==> src/rtl/cv32e40p_ahb_pkg.sv <==
// Shared AHB-Lite encodings and the OBI byte-enable to HSIZE/offset translation
// used by the CV32E40P OBI-to-AHB bridge.
package cv32e40p_ahb_pkg;

  typedef enum logic [1:0] {
    HTRANS_IDLE   = 2'b00,
    HTRANS_BUSY   = 2'b01,
    HTRANS_NONSEQ = 2'b10,
    HTRANS_SEQ    = 2'b11
  } htrans_e;

  typedef enum logic [2:0] {
    HSIZE_BYTE = 3'b000,
    HSIZE_HALF = 3'b001,
    HSIZE_WORD = 3'b010
  } hsize_e;

  typedef enum logic [2:0] {
    HBURST_SINGLE = 3'b000,
    HBURST_INCR   = 3'b001
  } hburst_e;

  typedef enum logic {
    DP_IDLE,
    DP_BUSY
  } dp_state_e;

  localparam logic [3:0] HPROT_OPCODE = 4'b0010;
  localparam logic [3:0] HPROT_DATA   = 4'b0011;

  typedef struct packed {
    hsize_e     size;
    logic [1:0] offset;
  } be_xlat_t;

  // Patterns that are not a natural byte/half/word lane set go out as an aligned word.
  function automatic be_xlat_t be_to_size(input logic [3:0] be);
    be_xlat_t r;
    r.size   = HSIZE_WORD;
    r.offset = 2'b00;
    case (be)
      4'b0011: begin r.size = HSIZE_HALF; r.offset = 2'b00; end
      4'b1100: begin r.size = HSIZE_HALF; r.offset = 2'b10; end
      4'b0001: begin r.size = HSIZE_BYTE; r.offset = 2'b00; end
      4'b0010: begin r.size = HSIZE_BYTE; r.offset = 2'b01; end
      4'b0100: begin r.size = HSIZE_BYTE; r.offset = 2'b10; end
      4'b1000: begin r.size = HSIZE_BYTE; r.offset = 2'b11; end
      default: begin r.size = HSIZE_WORD; r.offset = 2'b00; end
    endcase
    return r;
  endfunction

endpackage

==> src/rtl/cv32e40p_rr_arbiter.sv <==
// Request arbiter: fixed priority (MODE 0, lowest index wins) or round robin
// (MODE 1, first requester at/after a pointer that moves past each granted port).
module cv32e40p_rr_arbiter #(
  parameter int unsigned NUM_PORTS = 2,
  parameter int unsigned MODE      = 0,
  localparam int unsigned IDX_W    = (NUM_PORTS > 1) ? $clog2(NUM_PORTS) : 1
) (
  input  logic                 clk_i,
  input  logic                 rst_i,
  input  logic [NUM_PORTS-1:0] req_i,
  input  logic                 advance_i,
  output logic [NUM_PORTS-1:0] sel_o,
  output logic [IDX_W-1:0]     sel_idx_o,
  output logic                 valid_o
);

  logic [IDX_W-1:0] ptr_q, ptr_d;
  logic [IDX_W-1:0] cand;
  int unsigned      base;

  always_comb begin
    sel_o     = '0;
    sel_idx_o = '0;
    valid_o   = 1'b0;
    cand      = '0;
    base      = (MODE == 1) ? 32'(ptr_q) : 0;
    for (int unsigned i = 0; i < NUM_PORTS; i++) begin
      cand = IDX_W'((base + i) % NUM_PORTS);
      if (!valid_o && req_i[cand]) begin
        sel_o[cand] = 1'b1;
        sel_idx_o   = cand;
        valid_o     = 1'b1;
      end
    end
  end

  always_comb begin
    ptr_d = ptr_q;
    if ((MODE == 1) && advance_i && valid_o) begin
      ptr_d = (sel_idx_o == IDX_W'(NUM_PORTS - 1)) ? '0 : sel_idx_o + 1'b1;
    end
  end

  always_ff @(posedge clk_i or posedge rst_i) begin
    if (rst_i) ptr_q <= '0;
    else       ptr_q <= ptr_d;
  end

endmodule

==> src/rtl/cv32e40p_obi_ahb_bridge.sv <==
// Multi-port OBI request/grant/rvalid to single AHB-Lite master bridge with
// arbitration, pipelined address/data phases, wait states and error responses.
module cv32e40p_obi_ahb_bridge
  import cv32e40p_ahb_pkg::*;
#(
  parameter int unsigned          NUM_PORTS       = 2,
  parameter int unsigned          ADDR_WIDTH      = 32,
  parameter int unsigned          DATA_WIDTH      = 32,
  parameter int unsigned          ARB_MODE        = 0,
  parameter logic [NUM_PORTS-1:0] INSTR_PORT_MASK = 'b01
) (
  input  logic                            clk_i,
  input  logic                            rst_i,
  input  logic [NUM_PORTS-1:0]            req_i,
  output logic [NUM_PORTS-1:0]            gnt_o,
  input  logic [NUM_PORTS*ADDR_WIDTH-1:0] addr_i,
  input  logic [NUM_PORTS-1:0]            we_i,
  input  logic [NUM_PORTS*4-1:0]          be_i,
  input  logic [NUM_PORTS*DATA_WIDTH-1:0] wdata_i,
  output logic [NUM_PORTS-1:0]            rvalid_o,
  output logic [NUM_PORTS*DATA_WIDTH-1:0] rdata_o,
  output logic [NUM_PORTS-1:0]            err_o,
  output logic [ADDR_WIDTH-1:0]           haddr_o,
  output logic [1:0]                      htrans_o,
  output logic                            hwrite_o,
  output logic [2:0]                      hsize_o,
  output logic [2:0]                      hburst_o,
  output logic [3:0]                      hprot_o,
  output logic [DATA_WIDTH-1:0]           hwdata_o,
  input  logic [DATA_WIDTH-1:0]           hrdata_i,
  input  logic                            hready_i,
  input  logic                            hresp_i
);

  localparam int unsigned IDX_W = (NUM_PORTS > 1) ? $clog2(NUM_PORTS) : 1;

  logic [NUM_PORTS-1:0] arb_req, arb_sel;
  logic [IDX_W-1:0]     arb_idx;
  logic                 arb_valid;
  logic                 nonseq, fire;

  logic                 lock_q, lock_d;
  logic [IDX_W-1:0]     lock_idx_q, lock_idx_d;

  logic [ADDR_WIDTH-1:0] sel_addr;
  be_xlat_t              xlat;

  logic [ADDR_WIDTH-1:0] haddr_q, haddr_d;
  logic                  hwrite_q, hwrite_d;
  hsize_e                hsize_q, hsize_d;
  logic [3:0]            hprot_q, hprot_d;

  dp_state_e             dp_state_q, dp_state_d;
  logic [IDX_W-1:0]      dp_port_q, dp_port_d;
  logic                  dp_we_q, dp_we_d;
  logic [DATA_WIDTH-1:0] dp_wdata_q, dp_wdata_d;

  logic [NUM_PORTS-1:0]            rvalid_q, rvalid_d;
  logic [NUM_PORTS-1:0]            err_q, err_d;
  logic [NUM_PORTS*DATA_WIDTH-1:0] rdata_q, rdata_d;

  // A stalled NONSEQ must keep its address, so only the locked port is offered to the arbiter.
  always_comb begin
    arb_req = '0;
    for (int unsigned i = 0; i < NUM_PORTS; i++) begin
      arb_req[i] = lock_q ? (IDX_W'(i) == lock_idx_q) : req_i[i];
    end
  end

  cv32e40p_rr_arbiter #(
    .NUM_PORTS (NUM_PORTS),
    .MODE      (ARB_MODE)
  ) u_arbiter (
    .clk_i     (clk_i),
    .rst_i     (rst_i),
    .req_i     (arb_req),
    .advance_i (fire),
    .sel_o     (arb_sel),
    .sel_idx_o (arb_idx),
    .valid_o   (arb_valid)
  );

  // Both ERROR cycles drive IDLE; the pending request is re-presented afterwards.
  assign nonseq   = arb_valid & ~hresp_i & ~rst_i;
  assign fire     = nonseq & hready_i;
  assign gnt_o    = fire ? arb_sel : '0;
  assign sel_addr = addr_i[arb_idx*ADDR_WIDTH +: ADDR_WIDTH];
  assign xlat     = be_to_size(be_i[arb_idx*4 +: 4]);

  always_comb begin
    lock_d     = nonseq & ~hready_i;
    lock_idx_d = arb_idx;
    haddr_d    = haddr_q;
    hwrite_d   = hwrite_q;
    hsize_d    = hsize_q;
    hprot_d    = hprot_q;
    if (nonseq) begin
      haddr_d  = (sel_addr & ~ADDR_WIDTH'(3)) | ADDR_WIDTH'(xlat.offset);
      hwrite_d = we_i[arb_idx];
      hsize_d  = xlat.size;
      hprot_d  = INSTR_PORT_MASK[arb_idx] ? HPROT_OPCODE : HPROT_DATA;
    end
  end

  assign htrans_o = nonseq ? HTRANS_NONSEQ : HTRANS_IDLE;
  assign haddr_o  = haddr_d;
  assign hwrite_o = hwrite_d;
  assign hsize_o  = hsize_d;
  assign hburst_o = HBURST_SINGLE;
  assign hprot_o  = hprot_d;
  assign hwdata_o = dp_wdata_q;

  always_comb begin
    dp_state_d = dp_state_q;
    dp_port_d  = dp_port_q;
    dp_we_d    = dp_we_q;
    dp_wdata_d = dp_wdata_q;
    rvalid_d   = '0;
    err_d      = '0;
    rdata_d    = rdata_q;
    if (hready_i) begin
      if (dp_state_q == DP_BUSY) begin
        rvalid_d[dp_port_q] = 1'b1;
        err_d[dp_port_q]    = hresp_i;
        rdata_d[dp_port_q*DATA_WIDTH +: DATA_WIDTH] = dp_we_q ? '0 : hrdata_i;
      end
      if (fire) begin
        dp_state_d = DP_BUSY;
        dp_port_d  = arb_idx;
        dp_we_d    = we_i[arb_idx];
        dp_wdata_d = wdata_i[arb_idx*DATA_WIDTH +: DATA_WIDTH];
      end else begin
        dp_state_d = DP_IDLE;
      end
    end
  end

  always_ff @(posedge clk_i or posedge rst_i) begin
    if (rst_i) begin
      lock_q     <= 1'b0;
      lock_idx_q <= '0;
      haddr_q    <= '0;
      hwrite_q   <= 1'b0;
      hsize_q    <= HSIZE_BYTE;
      hprot_q    <= '0;
      dp_state_q <= DP_IDLE;
      dp_port_q  <= '0;
      dp_we_q    <= 1'b0;
      dp_wdata_q <= '0;
      rvalid_q   <= '0;
      err_q      <= '0;
      rdata_q    <= '0;
    end else begin
      lock_q     <= lock_d;
      lock_idx_q <= lock_idx_d;
      haddr_q    <= haddr_d;
      hwrite_q   <= hwrite_d;
      hsize_q    <= hsize_d;
      hprot_q    <= hprot_d;
      dp_state_q <= dp_state_d;
      dp_port_q  <= dp_port_d;
      dp_we_q    <= dp_we_d;
      dp_wdata_q <= dp_wdata_d;
      rvalid_q   <= rvalid_d;
      err_q      <= err_d;
      rdata_q    <= rdata_d;
    end
  end

  assign rvalid_o = rvalid_q;
  assign err_o    = err_q;
  assign rdata_o  = rdata_q;

endmodule

==> config.mk <==
export PLATFORM = ihp-sg13g2
export DESIGN_NAME = cv32e40p_obi_ahb_bridge
export DESIGN_NICKNAME = d
export VERILOG_FILES = /design/src/rtl/cv32e40p_ahb_pkg.sv /design/src/rtl/cv32e40p_rr_arbiter.sv /design/src/rtl/cv32e40p_obi_ahb_bridge.sv
export SDC_FILE = /design/constraint.sdc
export NUM_CORES = 1
export LEC_CHECK = 0
export BUFFER_PORTS_ARGS = -buffer_cell sg13g2_buf_2
export CAP_MARGIN = 20
export CELL_PAD_IN_SITES_DETAIL_PLACEMENT = 1
export CELL_PAD_IN_SITES_GLOBAL_PLACEMENT = 2
export CORE_UTILIZATION = 35
export CTS_BUF_LIST = sg13g2_buf_4
export CTS_CLUSTER_SIZE = 7
export DETAILED_ROUTE_END_ITERATION = 10
export PLACE_DENSITY = 0.93
export SLEW_MARGIN = 15
export SYNTH_ARGS = -nofsm -noshare
export SYNTH_HDL_FRONTEND = slang
export SYNTH_SLANG_ARGS = --single-unit
==> constraint.sdc <==
create_clock -name clk_i -period 4.8 [get_ports clk_i]
set_input_delay 0.48 -clock clk_i [delete_from_list [all_inputs] [get_ports clk_i]]
set_output_delay 0.48 -clock clk_i [all_outputs]
set_load 0.01 [all_outputs]
==> flow_results.org, run 1 <==
** Layout
- In the final design database the tool counted 1102 nets.
- Area growth from synthesis to layout :: 30.0%
- The post-route netlist has around two fifths of its cells at a drive strength greater than 1.
- Antenna diode count :: 0

** Drt
- The final route contains 5129 vias.
- For this block, the initial DRC count from the detailed router was 185.
- The final layout contains routed wiring with a total length of 30.2 mm.
- The first detailed-routing pass ran for 5 iterations.
- Wire segments on Metal4 add up to approximately 40 µm in the final route.
- Antenna Nets Post-Route :: 0
- Routed wire length on Metal3 :: between 10 and 15 mm
- DRC errors left :: 0
- Wire length on Metal2 :: 15.5 mm
- Routed via count divided by cell count :: between 5 and 6
- Dividing the detail-routed wire length by the instance count gives approximately 32 µm.

** Clock tree
- In this run, post-CTS repair resized a total of 0 instances.
- Count of hold-fix buffers inserted at cts :: 0
- Clk Latency, worst-skew pair :: ~0.38 ns
- Cell at the root of the clock tree :: sg13g2_buf_4
- After clock tree synthesis, the setup repair step added 0 buffers.
- The number of clock buffers added by TritonCTS is 49.
- After clock tree synthesis, the clock-pin slew on the worst setup and hold paths is 0.04 ns.
- Counting along the longest clock path gives a buffer depth of 3.
- Clock tree synthesis found a total of 145 sinks.
- CTS tree :: done
- Count of H-tree levels built during CTS :: 5

** Logic synthesis
- Each instance of the synthesized netlist takes up on average approximately 22 µm².
- For this run, the number of Yosys warnings is 1.
- Count of distinct cell types in the synthesized netlist :: 27
- Post-Synthesis Cell Area :: 11900 µm²
- The cell count after synthesis came out at 534.
- Seq/Total Area, Yosys :: between 50% and 60%
- Post-synthesis sequential element count :: roughly 150
- For this run, the leading register cell type out of synthesis is sg13g2_dfrbpq_1.

** Outcome
- The checks that failed: fanout limit.
- Status :: finished with violations

** Global routing
- Largest net degree at the start of global routing :: 17
- The number of antenna violations at the first check in global routing came to 0.
- Overall track demand over capacity in global routing :: 8.24%
- After global routing the overflow that remains totals 0.
- First-pass GRT wire length :: 44.2 mm
- Number of global-route vias before repair :: 5900

** Setup path
- Category of the worst setup path launch point :: register
- Critical R2R Launch :: lock_q
- Type of destination of the critical path :: primary output
- CP peak stage delay :: 0.24 ns
- Critical R2R Capture :: hwdata_o[15]
- Data on the critical path is required at its endpoint by 4.32 ns.
- Crit path max-delay cell type :: sg13g2_buf_1
- Worst path cell trace :: nor2_1, a21o_1, buf_1, buf_1, buf_1, buf_1, mux2_1, mux2_1, buf_2
- In this run the number of cells on the critical path is 9.
- Tracing the worst setup path back leads to its startpoint at lock_q.
- Most common cell type on the critical path :: sg13g2_buf_1
- Max Fanout on Critical Path :: 8
- CP delay by family, top :: buffers and inverters
- Reg2reg path depth :: 10
- Setup CP Type :: reg -> out
- The number of buffers and inverters on the critical path is 5.
- Data arrives at the worst endpoint at 2.24 ns.
- Timing endpoint of the critical path :: haddr_o[2]
- For flop-to-flop paths, the worst setup slack is ~2.4 ns.

** Die
- I/O Pins :: ~320
- Die area :: ~48000 µm²
- Well Taps :: 0
- In this run the horizontal extent of the chip is 219 µm.
- The core region is about 33000 µm².
- Row count :: 48
- Once the floorplan was initialized, standard cells occupied 35.7% of the core.
- Measured along the y axis, the die boundary spans roughly 220 µm.

** Power
- VDD sags by at most 2440 µV.
- The analysis attributes to cell leakage a power of 1.13 µW.
- For this design the ratio of total power to cell area is 224 nW/µm².

** Hold path
- The worst hold path belongs to the class in -> reg.

** Timing
- Setup slack closes at slightly above 2 ns.
- Max-slew violation total from the final report :: 0
- For the pin with the worst max-slew slack, the measured transition is 0.330 ns.
- The max-fanout violation count came to 1.
- Static timing analysis puts the maximum clock frequency at ~370 MHz.
- Post-route clock skew :: 0.00801 ns
- Setup repair after global routing left no endpoint under its margin.
- Setup violations remaining at the end of the flow were counted as 0.
- The number of hold violations in the final report came to 0.
- Final critical delay including setup and external delays :: 2.72 ns
- Adding up every negative setup slack in the final design gives 0 ns.
- The worst pin sits at a relative slew slack of 86.8%.
- Final critical-path share of the clock period :: 56.7%

** Placed design
- At the end of routability-driven placement, the weighted congestion stood at 0.622.
- Before CTS, the worst setup slack after placement is 2.00 ns.
- The wire-length estimate of the detail-placed layout is between 20 and 25 mm.
- Port Buffer Count :: 314

** Flow run
- Number of max-capacitance violations reported :: 0
worst register-to-register path, stage delays in order (launching register included):
cell             delay [ns]
sg13g2_dfrbpq_1        0.20
sg13g2_nor2_1          0.09
sg13g2_a21o_1          0.22
sg13g2_buf_1           0.21
sg13g2_buf_1           0.24
sg13g2_buf_1           0.25
sg13g2_buf_1           0.24
sg13g2_buf_1           0.24
sg13g2_buf_1           0.26
sg13g2_mux2_1          0.24
sg13g2_mux2_1          0.12
cell usage after synthesis (3+ instances only):
library cell	count	share of area, %
sg13g2_buf_4	3	0.37
sg13g2_nand2b_1	36	2.7
sg13g2_and2_1	8	0.61
sg13g2_inv_1	6	0.27
sg13g2_dfrbpq_1	145	60
sg13g2_nor3_1	3	0.23
sg13g2_buf_2	12	0.91
sg13g2_nand2_1	67	4.1
sg13g2_buf_1	15	0.91
sg13g2_buf_8	11	2.2
sg13g2_nor2_1	10	0.61
sg13g2_mux2_1	132	20
sg13g2_o21ai_1	67	5.1
worst min path at each step:
| stage | depth (start not counted) | start | end | slack [ns] |
|---|---|---|---|---|
| 2_1_floorplan | 1 | hprot_q[2] | hprot_q[2] | 0.28 |
| 3_3_place_gp | 1 | hprot_q[3] | hprot_q[3] | 0.26 |
| 3_5_place_dp | 1 | hsize_q[2] | hsize_q[2] | 0.26 |
| 4_1_cts | 2 | hready_i | lock_q | 0.24 |
| 5_1_grt | 3 | hrdata_i[23] | rdata_o[55] | 0.23 |
| 6_report | 2 | hready_i | lock_q | 0.27 |
final cells by class:
class / count / area (µm²)
fillers: 2263 / 17900
tie cells: 4 / 29.0
multi-input cells: 339 / 4180
clock buffers: 49 / 711
clock inverters: 15 / 81.6
flip-flops and latches: 145 / 7100
repair buffers: 380 / 3330
inverters: 7 / 43.5
state kept, by name, indices dropped and copies added (netlist names):
name / flops
dp_state_q: 1
hwdata_o: 32
haddr_q: 32
hsize_q: 3
hprot_q: 4
hwrite_q: 1
lock_idx_q: 1
lock_q: 1
rdata_o: 64
rvalid_o: 2
err_o: 2
dp_we_q: 1
dp_port_q: 1
stage by stage:
| stage | util, % | cell area (µm²) | hold slack, ns | total power (µW) | cells |
|---|---|---|---|---|---|
| 6_report | 46.4 | 15500 | 0.270 | 3460 | 939 |
| 5_1_grt | 46.4 | 15500 | 0.233 | 3620 | 939 |
| 4_1_cts | 46.4 | 15500 | 0.241 | 3490 | 939 |
| 3_5_place_dp | 44.0 | 14700 | 0.265 | 2780 | 875 |
| 3_3_place_gp | 44.0 | 14700 | 0.264 | 2770 | 875 |
| 2_1_floorplan | - | 11900 | 0.278 | 2430 | 537 |
layer usage:
metal	share of wire, %	track usage, %	vias to the layer above
Metal2	51	19.0	2393
Metal4	0.13	0	0
Metal5	0	0	-
Metal3	49	14.4	13
Metal1	-	-	2723
cell families (layout without fill, tap and decap cells):
group / Yosys count / after routing / synth area share, %
buffers and inverters: 49 / 451 / 5.12
other: 1 / 4 / 0.0610
AOI/OAI and AO/OA: 73 / 73 / 5.65
DFF: 145 / 145 / 59.7
muxes: 132 / 132 / 20.1
and+or+nand+nor: 130 / 130 / 8.87
xor gates and xnor gates: 4 / 4 / 0.488
layout by cell type (no fill, tap or decap):
cell	n
sg13g2_buf_1	66
sg13g2_nand2_1	67
sg13g2_nor2_1	10
sg13g2_a22oi_1	2
sg13g2_nor2_2	1
sg13g2_a21o_1	2
sg13g2_buf_2	314
sg13g2_nor3_2	1
sg13g2_nand2b_1	36
sg13g2_inv_4	1
sg13g2_mux2_1	132
sg13g2_inv_1	21
sg13g2_and3_1	1
sg13g2_nand3_1	1
sg13g2_a21oi_1	2
sg13g2_o21ai_1	67
sg13g2_nand3b_1	1
sg13g2_buf_4	49
sg13g2_or2_1	1
sg13g2_xor2_1	2
sg13g2_nor3_1	3
sg13g2_dfrbpq_1	145
sg13g2_tielo	4
sg13g2_and2_1	8
sg13g2_xnor2_1	2
where the power goes:
| group | internal, µW | switching [µW] |
|---|---|---|
| registers | 2010 | 86.5 |
| logic | 335 | 331 |
| clock network | 382 | 317 |
Note: power is estimated with default switching activity, not from simulation.
==> inputs of run 2 (changes only) <==
Settings changed: ABC_AREA from default to 1, CORE_UTILIZATION 35 to 31, PLACE_DENSITY 0.93 to 0.86.
Clock period 4.8 ns to 2.8 ns, I/O delays scaled along.
==> run 2 against run 1 <==
The run still ends with fanout limit unresolved. Synthesized cell count up 14%. Final cell count up 8.7%. Critical path type unchanged. Synthesized area decreased by 0.46%. Cell area increased by 0.18%. Total power up 72%. Highest routed layer unchanged.
==> flow_results.org, run 2 <==
** Timing
- The worst slew slack as a fraction of its limit came to 84.0% (-2.9 points).
- Setup total negative slack :: 0 ns (unchanged)
- Max-fanout violation count :: 1 (unchanged)
- Timing would allow up to 469 MHz.
- Final worst hold slack :: 0.0636 ns (-0.206 ns)
- The measured slew at the worst slew-check pin was 0.402 ns (+0.0717 ns).
- Hold violation total from the final report :: 0 (unchanged)
- The final critical-path setup slack was 0.667 ns (-1.41 ns).
- The number of max-slew violations in the final report was 0 (unchanged).
- The largest clock skew in the final design came to 0.0103 ns (+0.00226 ns).
- Unrepaired setup endpoints after global routing :: false
- Final critical-path share of the clock period :: 76.2%
- Number of setup violations in the final report :: 0 (unchanged)
- For the finished layout, the period the worst path requires is 2.13 ns.

** Setup path
- The number of cells on the worst reg-to-reg path is 9 (-1).
- CP delay by family, top :: buffers and inverters
- CP peak stage delay :: 0.22 ns (-0.02 ns)
- Buffers & Inverters on Critical Path :: 4 (-1)
- Crit path max-delay cell type :: sg13g2_buf_1
- The setup slack of the most critical reg-to-reg path is 1.09 ns (-1.31 ns).
- The worst setup path is launched from a register.
- Worst path cell trace :: nor2_2, nand2_2, nand2_2, buf_1, buf_1, buf_1, a21oi_1, a22oi_1, buf_2
- The worst setup path is of the reg -> out kind.
- Max Fanout on Critical Path :: 8 (unchanged)
- Most common cell type on the critical path :: sg13g2_buf_1
- In this run the critical register-to-register path is launched from lock_q.
- STA classifies the critical path endpoint as a primary output.
- The critical path data arrival time was 1.85 ns (-0.39 ns).
- In this run the critical register-to-register path is captured at hwdata_o[16].
- The required time at the worst-slack endpoint is 2.52 ns (-1.80 ns).

** Global routing
- Largest net degree at the start of global routing :: 17 (unchanged)
- GRT Metal4 Usage :: 0% (unchanged)
- The global routing usage summed across all routing layers was 8.20% (-0.049 points).
- First-pass GRT wire length :: 49.1 mm (+11%)
- Number of global-route vias before repair :: 6163 (+4.5%)
- Metal2 usage in global routing :: 19.4% (+0.35 points)
- The fraction of Metal3 tracks used by global routing was 13.9% (-0.44 points).
- Number of antenna violations at the first check in global routing :: 0 (unchanged)
- Gr ovfl total :: 0 (unchanged)
- The global routing stage identified its most utilized layer as Metal2.

** Hold path
- Class of the most critical hold timing path :: in -> reg
- The path with the worst hold slack has its endpoint at lock_q.
- Hold path cells :: 2 (unchanged)
- Critical hold path startpoint :: hready_i

** Flow run
- Number of max-capacitance violations reported :: 0 (unchanged)

** Placed design
- The count of port buffers added during placement was 314 (unchanged).
- Estimated wirelength of the detail-placed design :: 27.1 mm (+9.8%)
- The number of cells after detailed placement was 957 (+9.4%).
- The post-placement worst setup slack came to 0.870 ns (-1.13 ns).
- The routability congestion estimate is 0.595 (-4.2%).

** Logic synthesis
- The mean cell area of the mapped netlist is 19.4 µm² (-13%).
- Most area-consuming cells after synthesis :: sg13g2_dfrbpq_1 60%, sg13g2_mux2_1 10%, sg13g2_a22oi_1 5.7%
- Count of distinct cell types in the synthesized netlist :: 29 (+7.4%)
- Most used DFF post-synth :: sg13g2_dfrbpq_1
- The flip-flop and latch count after synthesis came to 145 (unchanged).
- The sequential-to-total area share from yosys stat is 60.0% (+0.29 points).
- The number of warnings printed during yosys synthesis is 1 (unchanged).
- Cells after Synth :: 611 (+14%)
- Among all cell types in the netlist, the one instantiated most often is sg13g2_dfrbpq_1.
- Post-Synthesis Cell Area :: 11800 µm² (-0.46%)
- Commonest cells in the netlist :: 145 x sg13g2_dfrbpq_1, 73 x sg13g2_nand2_1, 71 x sg13g2_inv_1
- Leading area contributor after synthesis :: sg13g2_dfrbpq_1
- Fraction of post-synthesis cell area in the top cell type by area :: 60.0% (+0.29 points)

** Clock tree
- Count of hold-fix buffers inserted at cts :: 0 (unchanged)
- The post-cts gate resize count is 0 (unchanged).
- TritonCTS built the clock tree.
- The clock tree buffer depth was 3 (unchanged).
- Number of buffers created by CTS :: 49 (unchanged)
- The number of sinks handled by clock tree synthesis was 145 (unchanged).
- The clock slew at the register clock pins of the worst setup and hold paths came to 0.05 ns (about the same).
- The maximum level of the CTS H-tree was 5 (unchanged).
- The number of setup buffers added after CTS was 0 (unchanged).
- CTS placed an instance of sg13g2_buf_4 at the clock tree root.
- The clock insertion delay at the later pin of the skew report was 0.39 ns (about the same).

** Power
- Power per standard cell area :: 384 nW/µm² (+72%)
- Leakage :: 1.38 µW (+22%)
- Max VDD drop :: 7400 µV (+200%)

** Layout
- The area growth from synthesis to layout is 30.9%.
- The final-stage net count came to 1184 (+7.4%).
- Filler Cells Inserted :: 2641 (+17%)
- Most frequent cells in the layout :: 314 x sg13g2_buf_2, 145 x sg13g2_dfrbpq_1, 85 x sg13g2_inv_1
- Layout cell share with drive strength beyond 1 :: 37.8% (-1.2 points)
- Flip-flop count of the largest register, all copies and words added :: 64 (unchanged)
- Leaving out fill and tap cells, the most frequent cell in the layout is sg13g2_buf_2.
- The number of antenna repair diodes came to 0 (unchanged).
- The final cell count without fillers was 1021 (+8.7%).

** Outcome
- Violated checks :: fanout limit
- The run finished, with violations left.

** Drt
- Pre-antenna DRT Iters :: 4 (-1)
- DRC errors left :: 0 (unchanged)
- The post-detailed-routing wire length came to 33.2 mm (+10%).
- The violation count after the first detailed-route iteration came to 221 (+19%).
- The final routed wire length divided by cell count came to 32.5 µm (+1.2%).
- Vias after detailed routing :: 5532 (+7.9%)
- The via count normalized by instance count is 5.42 (-0.81%).
- The count of antenna-violating nets left after detailed routing is 0 (unchanged).

** Die
- The starting density of the core was 31.5% (-4.1 points).
- Placeable Area :: 37600 µm² (+13%)
- The vertical die dimension was 230 µm (+5.1%).
- Die Width :: 230 µm (+5.1%)
- Well Taps :: 0 (unchanged)
- The total die area is 53100 µm² (+10%).
- The number of rows created at floorplan was 51 (+6.3%).
- The top-level I/O count was 323 (unchanged).
run 2: kinds of logic after synthesis:
logic type / after synthesis / share of synthesized area (%)
compound gates: 130 / 11.0
flops: 145 / 60.0
other cells: 1 / 0.0613
buf+inv: 121 / 8.23
xor+xnor: 1 / 0.123
simple gates: 146 / 10.4
mux: 67 / 10.3
run 2: worst register-to-register path: stages (launching register included):
cell and delay [ns]:
sg13g2_dfrbpq_1 0.20, sg13g2_nor2_2 0.09, sg13g2_nand2_2 0.13, sg13g2_nand2_2 0.14, sg13g2_buf_1 0.16, sg13g2_buf_1 0.21
sg13g2_buf_1 0.21, sg13g2_buf_1 0.23, sg13g2_a21oi_1 0.13, sg13g2_a22oi_1 0.09
run 2: layer usage:
metal / wire length, µm / share of wire, %
Metal3: 15900 / 48
Metal4: 200 / 0.60
Metal5: 0 / 0
Metal2: 17100 / 52
run 2: where the power goes:
part           total (µW)  switching, µW  internal [µW]
Combinational        1130            560            566
Sequential           3590            157           3430
Clock                1240            584            655
run 2: worst max path at each step:
stage                     startpoint           to  slack, ns  depth (start not counted)
after floorplan                rst_i     gnt_o[0]       0.35                          8
after global placement      req_i[0]  haddr_o[23]       0.88                         10
after detailed placement    req_i[0]  haddr_o[23]       0.87                         10
after CTS                     lock_q  haddr_o[23]       0.59                          9
after global routing          lock_q  haddr_o[23]       0.42                          9
final                         lock_q  haddr_o[23]       0.67                          9
run 2: area by class of cell:
type | count | area, µm² | share of cell area, %
clock buffers | 49 | 711 | 4.59
inverters | 74 | 417 | 2.69
clock inverters | 15 | 81.6 | 0.527
flip-flops and latches | 145 | 7100 | 45.8
tie cells | 4 | 29.0 | 0.187
repair buffers | 390 | 3400 | 21.9
multi-input cells | 344 | 3760 | 24.3
run 2: through the flow:
stage	util, %	cell area, µm²	total power, µW
2_1_floorplan	-	11900	4130
3_3_place_gp	39.2	14700	4730
3_5_place_dp	39.2	14700	4760
4_1_cts	41.3	15500	6010
5_1_grt	41.3	15500	6230
6_report	41.3	15500	5950
==> inputs of run 3 (changes only) <==
Settings changed: ABC_AREA 1 to 0, CORE_UTILIZATION 31 to 32.
Clock period 2.8 ns to 2.2 ns, I/O delays scaled along.
==> run 3 against run 2 <==
The run still ends with fanout limit unresolved. Setup slack lost 0.43 ns. Via count shrank 4.6%. Cell area grew 3.0%.
==> flow_results.org, run 3 (synthesis results as in run 1) <==
** Timing
- Final critical delay including setup and external delays :: 1.96 ns
- Max-fanout violation count :: 1 (unchanged)
- Final critical-path share of the clock period :: 89.1%
- Max-slew violation total from the final report :: 0 (unchanged)
- The number of endpoints failing setup at the final stage was 0 (unchanged).
- Static timing analysis puts the maximum clock frequency at 510 MHz.
- Transition time of the tightest slew-check pin :: 0.313 ns (-0.0887 ns)
- Setup total negative slack :: 0 ns (unchanged)
- Post-route clock skew :: 0.0115 ns (+0.00122 ns)
- Setup repair after global routing left no endpoint under its margin.
- Relative slew slack :: 87.5% (+3.5 points)
- Final worst setup slack :: 0.240 ns (-0.427 ns)
- Hold violation total from the final report :: 0 (unchanged)

** Die
- The top-level I/O count was 323 (unchanged).
- The placeable core region came to 36400 µm² (-3.2%).
- The vertical die dimension was 228 µm (-1.1%).
- Well Taps :: 0 (unchanged)
- Die area :: 51900 µm² (-2.3%)
- The width of the chip was 228 µm (-1.1%).
- Effective utilization at floorplan :: 32.7% (+1.2 points)
- Row count :: 50 (-2.0%)

** Placed design
- Port Buffer Count :: 314 (unchanged)
- The routability congestion estimate came to 0.610 (+2.4%).
- The area of placed instances was 14800 µm² (+0.79%).
- Estimated wirelength of the detail-placed design :: 25.8 mm (-5.0%)
- Pre-CTS setup slack :: 0.509 ns (-0.361 ns)

** Setup path
- STA classifies the critical path endpoint as a primary output.
- Tracing the worst setup path back leads to its startpoint at lock_q.
- Category of the worst setup path launch point :: register
- The maximum net fanout on the critical path is 8 (unchanged).
- The critical path data arrival time is 1.74 ns (-0.11 ns).
- Critical R2R Launch :: lock_q
- The worst setup path is of the reg -> out kind.
- The required time at the worst-slack endpoint was 1.98 ns (-0.54 ns).

** Layout
- Flip-flop count of the largest register, all copies and words added :: 64 (unchanged)
- Antenna diode count :: 0 (unchanged)
- Most frequent cells in the layout :: 324 x sg13g2_buf_2, 145 x sg13g2_dfrbpq_1, 132 x sg13g2_mux2_1
- Area growth from synthesis to layout :: 34.2%
- Layout cell share with drive strength beyond 1 :: 39.0% (+1.2 points)
- The post-layout instance area is 16000 µm² (+3.0%).
- Most common library cell in the layout ignoring fill and taps :: sg13g2_buf_2
- The final-stage net count was 1138 (-3.9%).

** Hold path
- Class of the most critical hold timing path :: in -> reg
- The worst hold path begins at hrdata_i[3].

** Global routing
- Overall track demand over capacity in global routing :: 7.90% (-0.30 points)
- The number of global-route vias before repair is 5934 (-3.7%).
- The number of antenna violations at the first check in global routing is 0 (unchanged).
- Largest net degree at the start of global routing :: 17 (unchanged)
- Gr ovfl total :: 0 (unchanged)
- First-pass GRT wire length :: 45.8 mm (-6.7%)

** Clock tree
- Cell at the root of the clock tree :: sg13g2_buf_4
- The number of sinks handled by clock tree synthesis came to 145 (unchanged).
- The number of setup buffers added after CTS is 0 (unchanged).
- Register clock-pin slew on the reported worst setup and hold paths :: 0.04 ns (about the same)
- The CTS buffer count came to 49 (unchanged).
- The clock insertion delay at the later pin of the skew report is 0.39 ns (about the same).
- TritonCTS built the clock tree.
- Clock Tree Buf Depth :: 3 (unchanged)
- The maximum level of the CTS H-tree came to 5 (unchanged).

** Power
- The static leakage was 1.31 µW (-5.2%).
- Clock network power share :: 20.4% (-0.4 points)
- Sw power :: 1650 µW (+27%)
- The worst-case vdd ir drop is 5420 µV (-27%).
- Design internal power :: 5970 µW (+28%)
- Power per standard cell area :: 478 nW/µm² (+24%)
- Switch share :: 21.6% (-0.20 points)
- Sequential group share of total power :: 60.0% (-0.2 points)
- Power after layout :: 7630 µW (+28%)
- Share of total power in combinational logic :: 19.7% (+0.8 points)

** Drt
- The violation count after the first detailed-route iteration came to 224 (+1.4%).
- Routed len/inst :: 32.7 µm (+0.60%)
- Antenna Nets Post-Route :: 0 (unchanged)
- Routed via count divided by cell count :: 5.42 (about the same)
- Vias after detailed routing :: 5280 (-4.6%)
- Pre-antenna DRT Iters :: 4 (unchanged)
- DRC errors left :: 0 (unchanged)
- Total Wirelength :: 31.9 mm (-3.9%)

** Flow run
- Number of max-capacitance violations reported :: 0 (unchanged)

** Outcome
- Violated checks :: fanout limit
- Status :: finished with violations
-- run 3: critical path, stage by stage, from the launching register on --
cell,delay (ns)
sg13g2_dfrbpq_1,0.20
sg13g2_nor2_1,0.09
sg13g2_a21o_1,0.26
sg13g2_buf_4,0.19
sg13g2_buf_1,0.18
sg13g2_mux2_1,0.21
sg13g2_mux2_1,0.13
sg13g2_buf_2,0.10
-- run 3: repair_timing --
item | 4_1_cts | 5_1_grt
hold endpoints to repair | 3 | 32
hold buffers | 2 | 19
resized for setup | 0 | 1
endpoints found under the setup margin | 0 | 4
-- run 3: stage by stage --
stage,instances,hold WS (ns),util (%)
final,975,0.0385,43.9
after global routing,975,0.00363,43.9
after CTS,956,0.00327,43.0
after detailed placement,890,0.266,40.8
after global placement,890,0.263,40.8
after floorplan,537,0.276,-
-- run 3: worst paths after layout --
kind | slack [ns] | cells after the start | end
setup / recovery | 0.24 | 7 | haddr_o[17]
min in group asynchronous | 0.23 | 3 | haddr_q[15]
hold / removal | 0.04 | 3 | rdata_o[3]
setup reg to reg | 0.67 | 7 | hwdata_o[23]
max in group asynchronous | 1.40 | 5 | rdata_o[55]
hold reg to reg | 0.27 | 1 | hsize_q[2]
-- run 3: cell type report --
class                           instances  area, µm²
Clock inverter                         15       81.6
Inverter                                7       45.4
Fill cell                            2441      20400
Sequential cell                       145       7100
Timing Repair Buffer                  416       3810
Multi-Input combinational cell        339       4190
Clock buffer                           49        711
Tie cell                                4       29.0
-- run 3: per-layer routing --
metal   vias up  part of all wire [%]  global-route usage (%)  routed length, µm
Metal2     2452                    50                    17.7              16100
Metal5        -                     0                       0                  0
Metal3       32                    49                    14.2              15700
Metal4        0                  0.60                       0                193
Metal1     2796                     -                       -                  -
-- run 3: power by group through the flow --
stage | logic, µW | clock network [µW] | registers, µW
CTS | 1490 | 1590 | 4580
global route | 1630 | 1730 | 4620
global placement | 1460 | 0 | 4600
finish | 1500 | 1550 | 4570
detailed placement | 1490 | 0 | 4610
floorplan | 611 | 0 | 4680
